$ cat src/rtl/gol_pkg.sv
// Shared types and defaults for the Game-of-Life generation sequencer.
package gol_pkg;

    localparam int unsigned DEF_WIDTH   = 8;
    localparam int unsigned DEF_REGBITS = 3;
    localparam int unsigned DEF_ROWS    = 1 << DEF_REGBITS;
    localparam int unsigned DEF_GENBITS = 16;

    // Eight neighbours fit in four bits with no overflow.
    localparam int unsigned CNT_W = 4;

    typedef enum logic [1:0] {
        ST_IDLE,
        ST_LOAD,
        ST_SCAN,
        ST_DONE
    } gol_state_t;

endpackage

$ cat src/rtl/gol_row_rule.sv
// Combinational Game-of-Life rule for one row.
// Ports: prev/cur/below - the row above, the row itself and the row below
//        (bit 0 = leftmost column); next_row - next-generation value of cur.
// Cells outside the row are dead; there is no wrap-around.
module gol_row_rule
    import gol_pkg::*;
#(
    parameter int unsigned WIDTH = DEF_WIDTH
) (
    input  logic [WIDTH-1:0] prev,
    input  logic [WIDTH-1:0] cur,
    input  logic [WIDTH-1:0] below,
    output logic [WIDTH-1:0] next_row
);

    // Dead padding column on each side; padded index j+1 is column j.
    logic [WIDTH+1:0] pp;
    logic [WIDTH+1:0] cp;
    logic [WIDTH+1:0] bp;
    logic [CNT_W-1:0] cnt;

    always_comb begin
        pp       = {1'b0, prev, 1'b0};
        cp       = {1'b0, cur, 1'b0};
        bp       = {1'b0, below, 1'b0};
        cnt      = '0;
        next_row = '0;
        for (int j = 0; j < int'(WIDTH); j++) begin
            cnt = CNT_W'(pp[j]) + CNT_W'(pp[j+1]) + CNT_W'(pp[j+2])
                + CNT_W'(cp[j])                   + CNT_W'(cp[j+2])
                + CNT_W'(bp[j]) + CNT_W'(bp[j+1]) + CNT_W'(bp[j+2]);
            next_row[j] = (cnt == CNT_W'(3)) || ((cnt == CNT_W'(2)) && cur[j]);
        end
    end

endmodule

$ cat src/rtl/gol_sequencer.sv
// Sweeps the row register file once per generation, rewriting each row in
// place while a three-row window keeps the original neighbour values.
// Ports: ph2/reset_n clock and async active-low reset; start/run requests;
//        disp_ra display read address (used when idle); rd/ra/wa/wd/regwrite
//        register file access; busy/done/stable/gen_count status.
module gol_sequencer
    import gol_pkg::*;
#(
    parameter int unsigned WIDTH   = DEF_WIDTH,
    parameter int unsigned REGBITS = DEF_REGBITS,
    parameter int unsigned GENBITS = DEF_GENBITS
) (
    input  logic               ph2,
    input  logic               reset_n,
    input  logic               start,
    input  logic               run,
    input  logic [REGBITS-1:0] disp_ra,
    input  logic [WIDTH-1:0]   rd,
    output logic [REGBITS-1:0] ra,
    output logic [REGBITS-1:0] wa,
    output logic [WIDTH-1:0]   wd,
    output logic               regwrite,
    output logic               busy,
    output logic               done,
    output logic               stable,
    output logic [GENBITS-1:0] gen_count
);

    localparam int unsigned        ROWS     = 1 << REGBITS;
    localparam logic [REGBITS-1:0] LAST_ROW = REGBITS'(ROWS - 1);

    gol_state_t         state_q, state_d;
    logic [WIDTH-1:0]   prev_q, prev_d;
    logic [WIDTH-1:0]   cur_q, cur_d;
    logic [REGBITS-1:0] row_q, row_d;
    logic               chg_q, chg_d;
    logic               stable_q, stable_d;
    logic [GENBITS-1:0] gen_q, gen_d;
    logic               last_row;
    logic [WIDTH-1:0]   below;
    logic [WIDTH-1:0]   next_row;

    assign last_row  = (row_q == LAST_ROW);
    // Nothing lives below the bottom row.
    assign below     = last_row ? '0 : rd;
    assign stable    = stable_q;
    assign gen_count = gen_q;

    gol_row_rule #(
        .WIDTH(WIDTH)
    ) u_rule (
        .prev    (prev_q),
        .cur     (cur_q),
        .below   (below),
        .next_row(next_row)
    );

    // State and window registers.
    always_ff @(posedge ph2 or negedge reset_n) begin
        if (!reset_n) begin
            state_q  <= ST_IDLE;
            prev_q   <= '0;
            cur_q    <= '0;
            row_q    <= '0;
            chg_q    <= 1'b0;
            stable_q <= 1'b0;
            gen_q    <= '0;
        end else begin
            state_q  <= state_d;
            prev_q   <= prev_d;
            cur_q    <= cur_d;
            row_q    <= row_d;
            chg_q    <= chg_d;
            stable_q <= stable_d;
            gen_q    <= gen_d;
        end
    end

    // Next-state, window update and register file port mux.
    always_comb begin
        state_d  = state_q;
        prev_d   = prev_q;
        cur_d    = cur_q;
        row_d    = row_q;
        chg_d    = chg_q;
        stable_d = stable_q;
        gen_d    = gen_q;
        ra       = disp_ra;
        wa       = '0;
        wd       = '0;
        regwrite = 1'b0;
        busy     = 1'b0;
        done     = 1'b0;

        case (state_q)
            ST_IDLE: begin
                if (start) state_d = ST_LOAD;
            end
            ST_LOAD: begin
                busy    = 1'b1;
                ra      = '0;
                cur_d   = rd;
                prev_d  = '0;
                chg_d   = 1'b0;
                row_d   = '0;
                state_d = ST_SCAN;
            end
            ST_SCAN: begin
                busy     = 1'b1;
                // Fetch row i+1 while row i is overwritten; the wrapped
                // address on the last row is masked off via below.
                ra       = REGBITS'(row_q + REGBITS'(1));
                wa       = row_q;
                wd       = next_row;
                regwrite = 1'b1;
                prev_d   = cur_q;
                cur_d    = below;
                if (next_row != cur_q) chg_d = 1'b1;
                if (last_row) state_d = ST_DONE;
                else          row_d   = REGBITS'(row_q + REGBITS'(1));
            end
            ST_DONE: begin
                done     = 1'b1;
                gen_d    = GENBITS'(gen_q + GENBITS'(1));
                stable_d = !chg_q;
                state_d  = (run && chg_q) ? ST_LOAD : ST_IDLE;
            end
            default: state_d = ST_IDLE;
        endcase
    end

endmodule

$ cat config.mk
export PLATFORM = ihp-sg13g2
export DESIGN_NAME = gol_sequencer
export DESIGN_NICKNAME = d
export VERILOG_FILES = /design/src/rtl/gol_pkg.sv /design/src/rtl/gol_row_rule.sv /design/src/rtl/gol_sequencer.sv
export SDC_FILE = /design/constraint.sdc
export NUM_CORES = 1
export LEC_CHECK = 0
export BUFFER_PORTS_ARGS = -buffer_cell sg13g2_buf_4
export CAP_MARGIN = 0
export CORE_UTILIZATION = 60
export CTS_BUF_LIST = sg13g2_buf_4 sg13g2_buf_8
export DETAILED_ROUTE_END_ITERATION = 8
export PLACE_DENSITY = 0.79
export SLEW_MARGIN = 25
export SYNTH_ARGS = -nofsm -noshare
export SYNTH_HDL_FRONTEND = slang
export SYNTH_SLANG_ARGS = --single-unit
export TNS_END_PERCENT = 10
$ cat constraint.sdc
create_clock -name ph2 -period 3 [get_ports ph2]
set_input_delay 0.15 -clock ph2 [delete_from_list [all_inputs] [get_ports ph2]]
set_output_delay 0.15 -clock ph2 [all_outputs]
set_load 0.02 [all_outputs]
# Word level (Yosys, flattened, before mapping)
# Cells that the tools add are included.
# Widths: inputs -> output; s select.
# op_classes
add_sub_neg	51
n_reduce_logical	24
muxes	17
eq_ne	25
# ops
cell	n
$add 4x1->4	42
$eq 4x2->1 const B	16
$pmux 8 s2	2
$add 16x1->16 const B	1
$mux 8	2
$add 1x1->2	7
$pmux 3 s2	2
$logic_and 1x1->1	9
$logic_or 1x1->1	8
$ne 2x2->1 const B	4
$ne 8x8->1	1
$pmux 2 s4	1
$mux 3	2
$reduce_and 2->1	3
$mux 1	5
$eq 2x2->1 const B	2
$mux 2	2
$add 3x1->3 const B	1
$eq 3x3->1 const B	1
$eq 2x1->1 const B	1
$logic_not 2->1	1
$pmux 1 s2	1
$reduce_bool 2->1	1
$reduce_or 2->1	1
$logic_not 1->1	1
# word_totals
word_cells	124
in_bits	15
regBits	39
output_inout_bits	34

# Logic depth before layout (Yosys ltp)
# Gate-level depths: netlist of the first run.
# depth
word_depth	13
mapped_depth	12
ltp_nobuf	9

# By module
# Synthesis of the first run repeated with hierarchy kept, for this count alone.
# hier_totals
hier_cells	509
hier_area_um2	6688.6
# modules_own_cells
module	n_inst	seq_area_each_um2	area_per_inst_um2	cells_each
gol_sequencer	1	1910.6	3510.1	198
gol_row_rule	1	0.0	3178.5	311

# Least setup slack after synthesis of the first run
# OpenSTA, ideal clock, no wires.
# synth_timing
path_type	reg2reg
from	register gen_q[1], in the netlist gen_count[1]
to	register gen_q[15], in the netlist gen_count[15]
path_stages_with_launch	12
slack_ps	1268
n_path_buf	2
required_ps	2876
setup_time_ps	124
arrival_time_ps	1608
path_cell_list	dfrbpq_1 -> and4_2 -> and3_1 -> buf_2 -> and4_2 -> nand3_1 -> nor2_2 -> and2_1 -> buf_8 -> nand4_1 -> or2_1 -> xnor2_1
# synth_between
elab_chain_len	1
# synth_lines
item	line_no	rtl
start: declaration	gol_sequencer.sv:38	logic [GENBITS-1:0] gen_q, gen_d;
start signal: assignment	gol_sequencer.sv:75	gen_q <= gen_d;
$add 16x1->16	gol_sequencer.sv:124	gen_d = GENBITS'(gen_q + GENBITS'(1));
# Every way passes these cells.
# A chain may end at the register's enable or synchronous reset.

# Worst setup path in the final report of the first run
# layout_timing
from	register row_q[0]
to	output wd[2]
# layout_between
elab_chain_len	9
word_cells_on_any_way	10
classes_between	3 x add/sub; 3 x eq/ne; 2 x mux; 2 x reduce/logical
# layout_lines
item	line_no	rtl
start: declaration	gol_sequencer.sv:35	logic [REGBITS-1:0] row_q, row_d;
start signal: assignment	gol_sequencer.sv:72	row_q <= row_d;
$eq 3x3->1 (*)	gol_sequencer.sv:43	assign last_row = (row_q == LAST_ROW);
$mux 8 (*)	gol_sequencer.sv:45	assign below = last_row ? '0 : rd;
$add 4x1->4 (2 in a row)	gol_row_rule.sv:31	+ CNT_W'(bp[j]) + CNT_W'(bp[j+1]) + CNT_W'(bp[j+2]);
$add 4x1->4 (*)	gol_row_rule.sv:31	
$eq 4x2->1	gol_row_rule.sv:32	next_row[j] = (cnt == CNT_W'(3)) || ((cnt == CNT_W'(2)) && cur[j]);
$logic_and 1x1->1	gol_row_rule.sv:32	
$logic_or 1x1->1 (*)	gol_row_rule.sv:32	
$mux 8 (*)	gol_sequencer.sv:95	case (state_q)
end: declaration	gol_sequencer.sv:21	output logic [WIDTH-1:0] wd,
# Mark *: on every way between the ends. The rest lies on a longest branch, timed or not.

==> results.json, run 1 <==
{
  "path_clk_slew_ns": 0.04,
  "cts.sinks": 39,
  "fmax_mhz": 447,
  "nNetsFinal": 626,
  "cap_violations": 0,
  "track_usage_pct": 9.65,
  "synth_cell_types": 32,
  "cpMaxStageDelayCell": "dfrbpq_1",
  "metal2Wirelength_mm": 7.43,
  "rsz0062_at_grt": "false",
  "postCtsSetupRepairBufs": 0,
  "slew_headroom_pct": 86.9,
  "die_h_um": 144,
  "vias": 4006,
  "synth_cells": 554,
  "route.detailed.drc": 0,
  "cp-start-kind": "register",
  "insertion_delay_ns": 0.23,
  "ctsHtreeMaxLevel": 3,
  "cp.arrival_ns": 2.09,
  "wl_mm": 14.4,
  "synthMuxAreaShare_pct": 4.62,
  "r2r_setup_slack_ns": 0.94,
  "finalCriticalPeriod_ns": 2.24,
  "ant_nets": 0,
  "clock_path_buffers": 2,
  "fin_ws_ns": 0.764,
  "clk_root_buffer_cell": "buf_4",
  "rr_endpoint": "chg_q$_DFFE_PN0P_",
  "hpwl_mm": 11.4,
  "cts_tree": "built",
  "yosys.area_share.simple_pct": 23.4,
  "synth-xor-area-share_pct": 14.4,
  "n_tap_cell": 0,
  "fp.coreArea_um2": 11400,
  "critical_path_class": "register to output pin",
  "reg2reg_depth": 10,
  "post-place-cells": 600,
  "syn_area_per_cell_um2": 12.8,
  "cts_hold_buffers": 0,
  "final_cells": 610,
  "rows": 28,
  "fin_crit_sh_pct": 74.5,
  "endpoint_kind": "output pin",
  "avgRoutedWirePerCell_um": 23.6,
  "cpPeakStageDelay_ns": 0.25,
  "synth_comb_area_leader": "simple AND/OR/NAND/NOR gates",
  "setup_viol": 0,
  "grt.overflow.total": 0,
  "yosysWarningCount": 1,
  "die_w_um": 144,
  "ctsResizeCount": 0,
  "grt_max_degree": 9,
  "start_util_pct": 61.9,
  "dr.pass1.iters": 5,
  "reg2reg_from": "prev_q[5]$_DFFE_PN0P_",
  "drtIter0Drc": 367,
  "grt_pass1_wl_mm": 23.3,
  "cp.required_ns": 2.85,
  "viasPerCell": 6.57,
  "ys_seq_area_share_pct": 27.0,
  "antenna_found_initial": 0,
  "syn_nets": 569,
  "die-area_um2": 20600,
  "grt_pass1_vias": 3865,
  "tns_ns": 0,
  "ys_seq_elements": 39,
  "drv_fanout": 0,
  "gp_congestion": 0.519,
  "timing.hold.ws_ns": 0.121,
  "skew_ns": 0.00656,
  "wl_metal4_mm": 1.03,
  "pin_count": 49,
  "cts_buffers": 9,
  "port_buffers": 48,
  "cp_max_fo": 8,
  "syn_to_final_growth_pct": 9.59,
  "netlist_area_um2": 7070,
  "tightest_slew_ns": 0.328,
  "seqCellArea_um2": 1910,
  "wl_metal3_mm": 5.94,
  "hp-class": "input pin to async pin",
  "cp_cell_sequence": "nand3_1 -> buf_1 -> buf_1 -> o21ai_1 -> a221oi_1 -> a21oi_1 -> a21o_1 -> a221oi_1 -> and2_1 -> buf_4",
  "drive_above_1_share_pct": 10.2,
  "multiInputGateArea_um2": 4430,
  "final_max_slew_viol_count": 0,
  "diodes": 0,
  "n_fill_cell": 617,
  "synth_compound_area_share_pct": 20.3,
  "hold_viol": 0,
  "pre_cts_slack_ns": 1.01,
  "status": "finished, final reports clean"
}
critical path, delay by kind of cell (launching register included):
| kind | cells | cell delay, ns |
|---|---|---|
| AOI/OAI and AO/OA | 5 | 0.80 |
| and+or+nand+nor | 2 | 0.29 |
| DFF | 1 | 0.25 |
| buffers and inverters | 3 | 0.51 |
worst max-delay path by stage:
stage                                        start                         to  slack, ns  depth (start not counted)
after CTS                     row_q[0]$_DFFE_PN0P_                      wd[2]       0.80                         10
after floorplan           gen_count[1]$_DFFE_PN0P_  gen_count[15]$_DFFE_PN0P_       1.27                         11
after global routing          row_q[0]$_DFFE_PN0P_                      wd[2]       0.62                         10
final                         row_q[0]$_DFFE_PN0P_                      wd[2]       0.76                         10
after global placement        row_q[0]$_DFFE_PN0P_          chg_q$_DFFE_PN0P_       1.05                         10
after detailed placement     prev_q[5]$_DFFE_PN0P_          chg_q$_DFFE_PN0P_       1.01                         10
metrics by stage:
stage	utilization (%)	area [um^2]
after floorplan	-	7070
after global placement	66.6	7620
after detailed placement	66.6	7620
after CTS	67.8	7750
after global routing	67.8	7750
final	67.8	7750
state kept, by name (all words and copies together), names as in the netlist:
signal and flops:
gen_count 16, cur_q 8, prev_q 8, row_q 3, state_q 2, chg_q 1
stable 1
placed cells by master (no fill, tap or decap), drive strengths merged:
| master | count |
|---|---|
| nor2b | 5 |
| nand4 | 9 |
| or3 | 3 |
| nand3 | 12 |
| a21oi | 42 |
| nor3 | 12 |
| nand2 | 51 |
| dfrbpq | 39 |
| a221oi | 9 |
| or2 | 11 |
| nand3b | 2 |
| nand2b | 6 |
| a21o | 10 |
| xnor2 | 50 |
| and4 | 3 |
| xor2 | 20 |
| mux2 | 18 |
| nor4 | 6 |
| and3 | 5 |
| and2 | 17 |
| inv | 36 |
| buf | 110 |
| o21ai | 58 |
| a22oi | 25 |
| nor2 | 51 |
final cells by class:
cell class	instances	area share, %
Multi-Input combinational cell	425	57.2
Sequential cell	39	24.6
Timing Repair Buffer	101	13.9
Inverter	35	2.48
Clock buffer	9	1.69
Clock inverter	1	0.0702
synth_stat cells:
master,n,share of area (%)
a21o_1,10,1.8
a21oi_1,42,5.4
a221oi_1,9,1.8
a22oi_1,25,3.8
and2_1,17,2.2
and3_1,4,0.72
and3_2,1,0.18
and4_1,1,0.21
and4_2,2,0.46
buf_1,42,4.3
buf_16,2,1.3
buf_2,8,1.0
buf_8,3,1.0
dfrbpq_1,39,27
inv_1,34,2.6
inv_2,1,0.10
mux2_1,18,4.6
nand2_1,51,5.2
nand2b_1,6,0.77
nand3_1,12,1.5
nand3b_1,2,0.36
nand4_1,9,1.4
nor2_1,50,5.1
nor2_2,1,0.15
nor2b_1,5,0.64
nor3_1,12,1.5
nor4_1,6,0.92
o21ai_1,58,7.4
or2_1,11,1.4
or3_1,3,0.54
xnor2_1,50,10
xor2_1,20,4.1
cell families (layout without fill, tap and decap cells):
kind of cell	after synthesis	in the layout
buffers and inverters	90	146
muxes	18	18
and+or+nand+nor	193	193
xor gates and xnor gates	70	70
DFF	39	39
AOI/OAI and AO/OA	144	144
layer usage:
layer   part of all wire [%]  GRT usage (%)
Metal4                   7.1          0.477
Metal2                    52           25.6
Metal5                 0.069              0
Metal3                    41           14.0
Power of run 1 is left out: the tool's default activity adds up to more than one toggle a clock period on the data nets, which glitch-free logic cannot reach.
==> inputs of run 2 (changes only) <==
--- a/config.mk
+++ b/config.mk
@@ -5,12 +5,13 @@
 export SDC_FILE = /design/constraint.sdc
 export NUM_CORES = 1
 export LEC_CHECK = 0
+export ABC_AREA = 1
 export BUFFER_PORTS_ARGS = -buffer_cell sg13g2_buf_4
 export CAP_MARGIN = 0
 export CORE_UTILIZATION = 60
 export CTS_BUF_LIST = sg13g2_buf_4 sg13g2_buf_8
 export DETAILED_ROUTE_END_ITERATION = 8
-export PLACE_DENSITY = 0.79
+export PLACE_DENSITY = 0.8
 export SLEW_MARGIN = 25
 export SYNTH_ARGS = -nofsm -noshare
 export SYNTH_HDL_FRONTEND = slang
==> constraint.sdc (replaced) <==
create_clock -name ph2 -period 2.25 [get_ports ph2]
set_input_delay 0.1125 -clock ph2 [delete_from_list [all_inputs] [get_ports ph2]]
set_output_delay 0.1125 -clock ph2 [all_outputs]
set_load 0.02 [all_outputs]
==> results.json, run 2 <==
{
  "cp_max_fo": 8,
  "synth_comb_area_leader": "simple AND/OR/NAND/NOR gates",
  "cts_hold_buffers": 0,
  "die-area_um2": 18300,
  "crit_start": "prev_q[3]$_DFFE_PN0P_",
  "largest_reg_flops": 16,
  "diodes": 0,
  "die_h_um": 135,
  "synth-xor-area-share_pct": 9.35,
  "cp.arrival_ns": 1.91,
  "start_util_pct": 61.7,
  "ctsHtreeMaxLevel": 3,
  "rows": 26,
  "viasPerCell": 5.73,
  "drive_above_1_share_pct": 20.2,
  "nNetsFinal": 581,
  "fp.coreArea_um2": 9810,
  "synth_compound_area_share_pct": 10.0,
  "finalCriticalPeriod_ns": 2.03,
  "stdcell_area_um2": 6780,
  "syn_area_per_cell_um2": 11.9,
  "cp.required_ns": 2.14,
  "n_fill_cell": 521,
  "yosysTopAreaCellShare_pct": 31.6,
  "yosys.area_share.simple_pct": 38.1,
  "fin_crit_sh_pct": 90.1,
  "vdd_drop_max_mv": 7.26,
  "yosys.area.top_type": "dfrbpq_1",
  "skew_ns": 0.00679,
  "fmax_mhz": 494,
  "tns_ns": 0,
  "grt_max_degree": 9,
  "tightest_slew_ns": 0.403,
  "path_clk_slew_ns": 0.04,
  "gp_congestion": 0.468,
  "netlist_area_um2": 6050,
  "route.detailed.drc": 0,
  "cpPeakStageDelay_ns": 0.31,
  "cp_cell_sequence": "xnor2_1 -> buf_1 -> xnor2_1 -> nand2_2 -> nand2_1 -> nand2_2 -> nand3_1 -> nand3_1 -> a21oi_2 -> nand2_2 -> nor2b_2 -> nor2_1 -> nor2_2 -> nand2_2 -> nor2_1 -> buf_4",
  "ant_nets": 0,
  "rsz0062_at_grt": "false",
  "die_w_um": 135,
  "syn_to_final_growth_pct": 12.0,
  "antenna_found_initial": 0,
  "clock_path_buffers": 2,
  "cts.sinks": 39,
  "setup_viol": 0,
  "slew_headroom_pct": 83.9,
  "track_usage_pct": 8.84,
  "synth_top_cells_by_count": "nand2_1 (92), inv_1 (71), nand3_1 (70), nor2_1 (52), dfrbpq_1 (39)",
  "rr_endpoint": "chg_q$_DFFE_PN0P_",
  "pin_count": 49,
  "vias": 3236,
  "wl_mm": 11.5,
  "grt.overflow.total": 0,
  "insertion_delay_ns": 0.22,
  "p_leak_nw": 224,
  "clk_root_buffer_cell": "buf_4",
  "drv_fanout": 0,
  "synth_area_leaders": "dfrbpq_1 (32%), nand2_1 (11%), nand3_1 (10%), xnor2_1 (7.7%), inv_1 (6.4%)",
  "status": "finished, final reports clean",
  "p_per_area_nw_per_um2": 662,
  "placed_cell_area_um2": 6620,
  "drtIter0Drc": 173,
  "synthMuxAreaShare_pct": 0,
  "syn_nets": 525,
  "cp-start-kind": "register",
  "cts_buffers": 9,
  "reg2reg_from": "prev_q[6]$_DFFE_PN0P_",
  "cts_tree": "built",
  "timing.hold.ws_ns": 0.0939,
  "dr.pass1.iters": 4,
  "endpoint_kind": "output pin",
  "grt_pass1_vias": 3190,
  "final_common_cell": "nand2_1",
  "cpMaxStageDelayCell": "dfrbpq_1",
  "yosysWarningCount": 1,
  "critical_path_class": "register to output pin",
  "synth.most_common_cell": "nand2_1",
  "fin_util_pct": 69.1,
  "grt_pass1_wl_mm": 18.6,
  "ys_seq_elements": 39,
  "ys_seq_area_share_pct": 31.6,
  "cap_violations": 0,
  "final_max_slew_viol_count": 0,
  "crit_top_cell": "nand2_2",
  "r2r_setup_slack_ns": 0.30,
  "synth_cell_types": 26,
  "synth-main-ff-cell": "dfrbpq_1",
  "reg2reg_depth": 19,
  "synth_cells": 510,
  "crit_end": "wd[3]",
  "port_buffers": 48,
  "n_tap_cell": 0,
  "hpwl_mm": 9.36,
  "layout_common_cells": "nand2_1 (92), inv_1 (72), nand3_1 (70), buf_4 (58), nor2_1 (52)",
  "avgRoutedWirePerCell_um": 20.4,
  "hold_viol": 0,
  "hp-class": "input pin to register"
}
run 2: changes by cell type in the layout (fill, tap and decap cells not counted), moves of 10 or more:
| cell | change |
|---|---|
| a21oi_1 | -21 |
| a22oi_1 | -23 |
| and2_1 | -17 |
| buf_1 | -40 |
| inv_1 | +37 |
| mux2_1 | -18 |
| nand2_1 | +41 |
| nand2_2 | +31 |
| nand3_1 | +58 |
| o21ai_1 | -27 |
| or2_1 | -10 |
| xnor2_1 | -18 |
| xor2_1 | -13 |
run 2: how the worst min path moves through the flow:
stage                                    startpoint                         to  slack (ns)  cells past startpoint
final                                           run     state_q[0]$_DFFE_PN0P_        0.09                      3
after global routing                        reset_n  gen_count[12]$_DFFE_PN0P_        0.07                      1
after CTS                                   reset_n  gen_count[12]$_DFFE_PN0P_        0.09                      1
after detailed placement  gen_count[15]$_DFFE_PN0P_  gen_count[15]$_DFFE_PN0P_        0.28                      1
after global placement    gen_count[15]$_DFFE_PN0P_  gen_count[15]$_DFFE_PN0P_        0.27                      1
after floorplan                             reset_n          chg_q$_DFFE_PN0P_        0.21                      0
run 2: critical path: cells and delay by family (launching register included):
kind / cells / cell delay [ns]
compound gates: 1 / 0.14
xor+xnor: 2 / 0.26
buf+inv: 2 / 0.24
flops: 1 / 0.31
simple gates: 11 / 0.75
run 2: per-stage QoR:
step                setup slack, ns  total power [W]  instances
global route                 0.0168          0.00488        565
floorplan                     0.647          0.00352        510
finish                        0.224          0.00449        565
global placement              0.339          0.00407        553
detailed placement            0.219          0.00415        553
CTS                          0.0994          0.00446        563
run 2: what timing repair did:
action / CTS / global route
setup buffers: 0 / 2
setup endpoints to repair: 0 / 4
gates resized for setup: 0 / 2
run 2: where the power goes:
group / switching [W] / internal (W) / total, W
clock network: 0.000158 / 0.000148 / 0.000306
registers: 0.000191 / 0.00126 / 0.00145
logic: 0.00167 / 0.00106 / 0.00273
total: 0.00202 / 0.00247 / 0.00449
run 2: logic make-up (layout without fill, tap and decap cells):
family | count (synthesis) | in the layout
AO/OA/AOI/OAI | 62 | 62
XOR/XNOR | 39 | 39
buffers and inverters | 96 | 151
flip-flops | 39 | 39
AND/OR/NAND/NOR | 274 | 274
run 2: layout make-up:
class | count | area, um^2 | share of cell area (%)
inverter | 79 | 445 | 6.56
sequential | 39 | 1910 | 28.2
multi-input combinational | 375 | 3480 | 51.4
clock inverter | 1 | 5.44 | 0.0803
timing repair buffer | 62 | 806 | 11.9
clock buffer | 9 | 131 | 1.93
run 2: layer usage:
layer | vias to the layer above | wire length (um) | GRT usage [%]
Metal3 | 62 | 5060 | 13.9
Metal5 | - | 0 | 0
Metal4 | 0 | 266 | 0.181
Metal1 | 1734 | - | -
Metal2 | 1440 | 6190 | 22.2
No activity file was read; power rests on OpenSTA's default activity.
==> inputs of run 3 (changes only) <==
--- a/config.mk
+++ b/config.mk
@@ -5,13 +5,12 @@
 export SDC_FILE = /design/constraint.sdc
 export NUM_CORES = 1
 export LEC_CHECK = 0
-export ABC_AREA = 1
 export BUFFER_PORTS_ARGS = -buffer_cell sg13g2_buf_4
 export CAP_MARGIN = 0
 export CORE_UTILIZATION = 60
 export CTS_BUF_LIST = sg13g2_buf_4 sg13g2_buf_8
 export DETAILED_ROUTE_END_ITERATION = 8
-export PLACE_DENSITY = 0.8
+export PLACE_DENSITY = 0.79
 export SLEW_MARGIN = 25
 export SYNTH_ARGS = -nofsm -noshare
 export SYNTH_HDL_FRONTEND = slang
==> results.json, run 3 (synthesis results as in run 1) <==
{
  "die_h_um": 144,
  "status": "finished, final reports clean",
  "reg2reg_from": "prev_q[6]$_DFFE_PN0P_",
  "tns_ns": 0,
  "postCtsSetupRepairBufs": 0,
  "r2r_setup_slack_ns": 0.34,
  "reg2reg_depth": 8,
  "dr.pass1.iters": 4,
  "rsz0062_at_grt": "false",
  "cp-start-kind": "register",
  "hold_path_depth": 3,
  "port_buffers": 48,
  "ant_nets": 0,
  "viasPerCell": 6.41,
  "cpPeakStageDelay_ns": 0.26,
  "cts_hold_buffers": 0,
  "final_common_cell": "o21ai_1",
  "drtIter0Drc": 245,
  "avgRoutedWirePerCell_um": 23.1,
  "vias": 3905,
  "path_buf_inv": 2,
  "endpoint_kind": "output pin",
  "antenna_found_initial": 0,
  "start_util_pct": 61.9,
  "fmax_mhz": 504,
  "die_w_um": 144,
  "cpMaxStageDelayCell": "xnor2_1",
  "ctsResizeCount": 0,
  "hold_viol": 0,
  "path_clk_slew_ns": 0.04,
  "track_usage_pct": 9.41,
  "die-area_um2": 20600,
  "ctsHtreeMaxLevel": 3,
  "tightest_slew_ns": 0.323,
  "critical_path_class": "register to output pin",
  "layout_common_cells": "o21ai_1 (58), buf_4 (57), buf_1 (52), nand2_1 (51)",
  "cp_max_fo": 8,
  "fin_crit_sh_pct": 88.1,
  "grt_pass1_vias": 3794,
  "largest_reg_flops": 16,
  "cts.sinks": 39,
  "fp.coreArea_um2": 11400,
  "cp.required_ns": 2.14,
  "slew_headroom_pct": 87.1,
  "pin_count": 49,
  "grt.overflow.total": 0,
  "nNetsFinal": 625,
  "crit_family": "XOR/XNOR gates",
  "clock_path_buffers": 2,
  "setup_viol": 0,
  "cts_tree": "built",
  "drv_fanout": 0,
  "diodes": 0,
  "hpwl_mm": 11.2,
  "gp_congestion": 0.470,
  "min_from": "start",
  "rows": 28,
  "final_max_slew_viol_count": 0,
  "cap_violations": 0,
  "rr_endpoint": "chg_q$_DFFE_PN0P_",
  "cp_cell_sequence": "buf_1 -> xnor2_1 -> xnor2_1 -> xnor2_1 -> a22oi_1 -> o21ai_1 -> mux2_1 -> nor2_1 -> buf_4",
  "cts_buffers": 9,
  "route.detailed.drc": 0,
  "skew_ns": 0.00529,
  "finalCriticalPeriod_ns": 1.98,
  "insertion_delay_ns": 0.22,
  "grt_max_degree": 9,
  "syn_to_final_growth_pct": 9.49,
  "wl_mm": 14.1,
  "clk_root_buffer_cell": "buf_4",
  "hold_path_end": "state_q[0]$_DFFE_PN0P_",
  "crit_top_cell": "xnor2_1",
  "hp-class": "input pin to register",
  "drive_above_1_share_pct": 10.2,
  "n_tap_cell": 0,
  "cp.arrival_ns": 1.87,
  "grt_pass1_wl_mm": 22.7
}
[run 3: changes by cell type in the layout (fill, tap and decap cells not counted), sizes merged, moves of 18 or more]
cell / before / now
o21ai: 31 / 58
buf: 71 / 109
a22oi: 2 / 25
nand2: 123 / 51
mux2: 0 / 18
nand3: 70 / 12
inv: 80 / 36
xnor2: 32 / 50
[run 3: layer usage]
| metal | GRT usage (%) | wire length, um | part of all wire [%] |
|---|---|---|---|
| Metal5 | 0 | 12 | 0.085 |
| Metal3 | 14.3 | 6050 | 43 |
| Metal4 | 0 | 506 | 3.6 |
| Metal2 | 24.5 | 7520 | 53 |
[run 3: layout make-up]
| cell class | count | area [um^2] |
|---|---|---|
| Inverter | 35 | 192 |
| Clock buffer | 9 | 131 |
| Fill cell | 625 | 3690 |
| Timing Repair Buffer | 100 | 1070 |
| Clock inverter | 1 | 5.44 |
| Sequential cell | 39 | 1910 |
| Multi-Input combinational cell | 425 | 4430 |
[run 3: worst max path at each step]
| stage | endpoint | from | slack (ns) | cells after the start |
|---|---|---|---|---|
| floorplan | gen_count[15]$_DFFE_PN0P_ | gen_count[1]$_DFFE_PN0P_ | 0.52 | 11 |
| global placement | gen_count[15]$_DFFE_PN0P_ | state_q[1]$_DFFE_PN0P_ | 0.44 | 9 |
| detailed placement | chg_q$_DFFE_PN0P_ | prev_q[6]$_DFFE_PN0P_ | 0.37 | 8 |
| CTS | wd[2] | prev_q[2]$_DFFE_PN0P_ | 0.26 | 9 |
| global route | wd[3] | prev_q[4]$_DFFE_PN0P_ | 0.07 | 9 |
| finish | wd[3] | prev_q[4]$_DFFE_PN0P_ | 0.27 | 9 |
[run 3: per-stage QoR]
step	instances	setup slack [ns]	area [um^2]	hold WS [ns]	util [%]
after CTS	609	0.264	7750	0.0700	67.8
after floorplan	554	0.518	7070	0.210	-
after global routing	609	0.0742	7750	0.0575	67.8
after detailed placement	599	0.373	7610	0.288	66.6
after global placement	599	0.435	7610	0.277	66.6
final	609	0.268	7750	0.0814	67.8
[run 3: tightest hold or removal path: cells and delay by family]
| kind | cells | cell delay (ns) |
|---|---|---|
| buffers and inverters | 2 | 0.09 |
| AO/OA/AOI/OAI | 1 | 0.07 |
Power of run 3 is left out for the same reason.
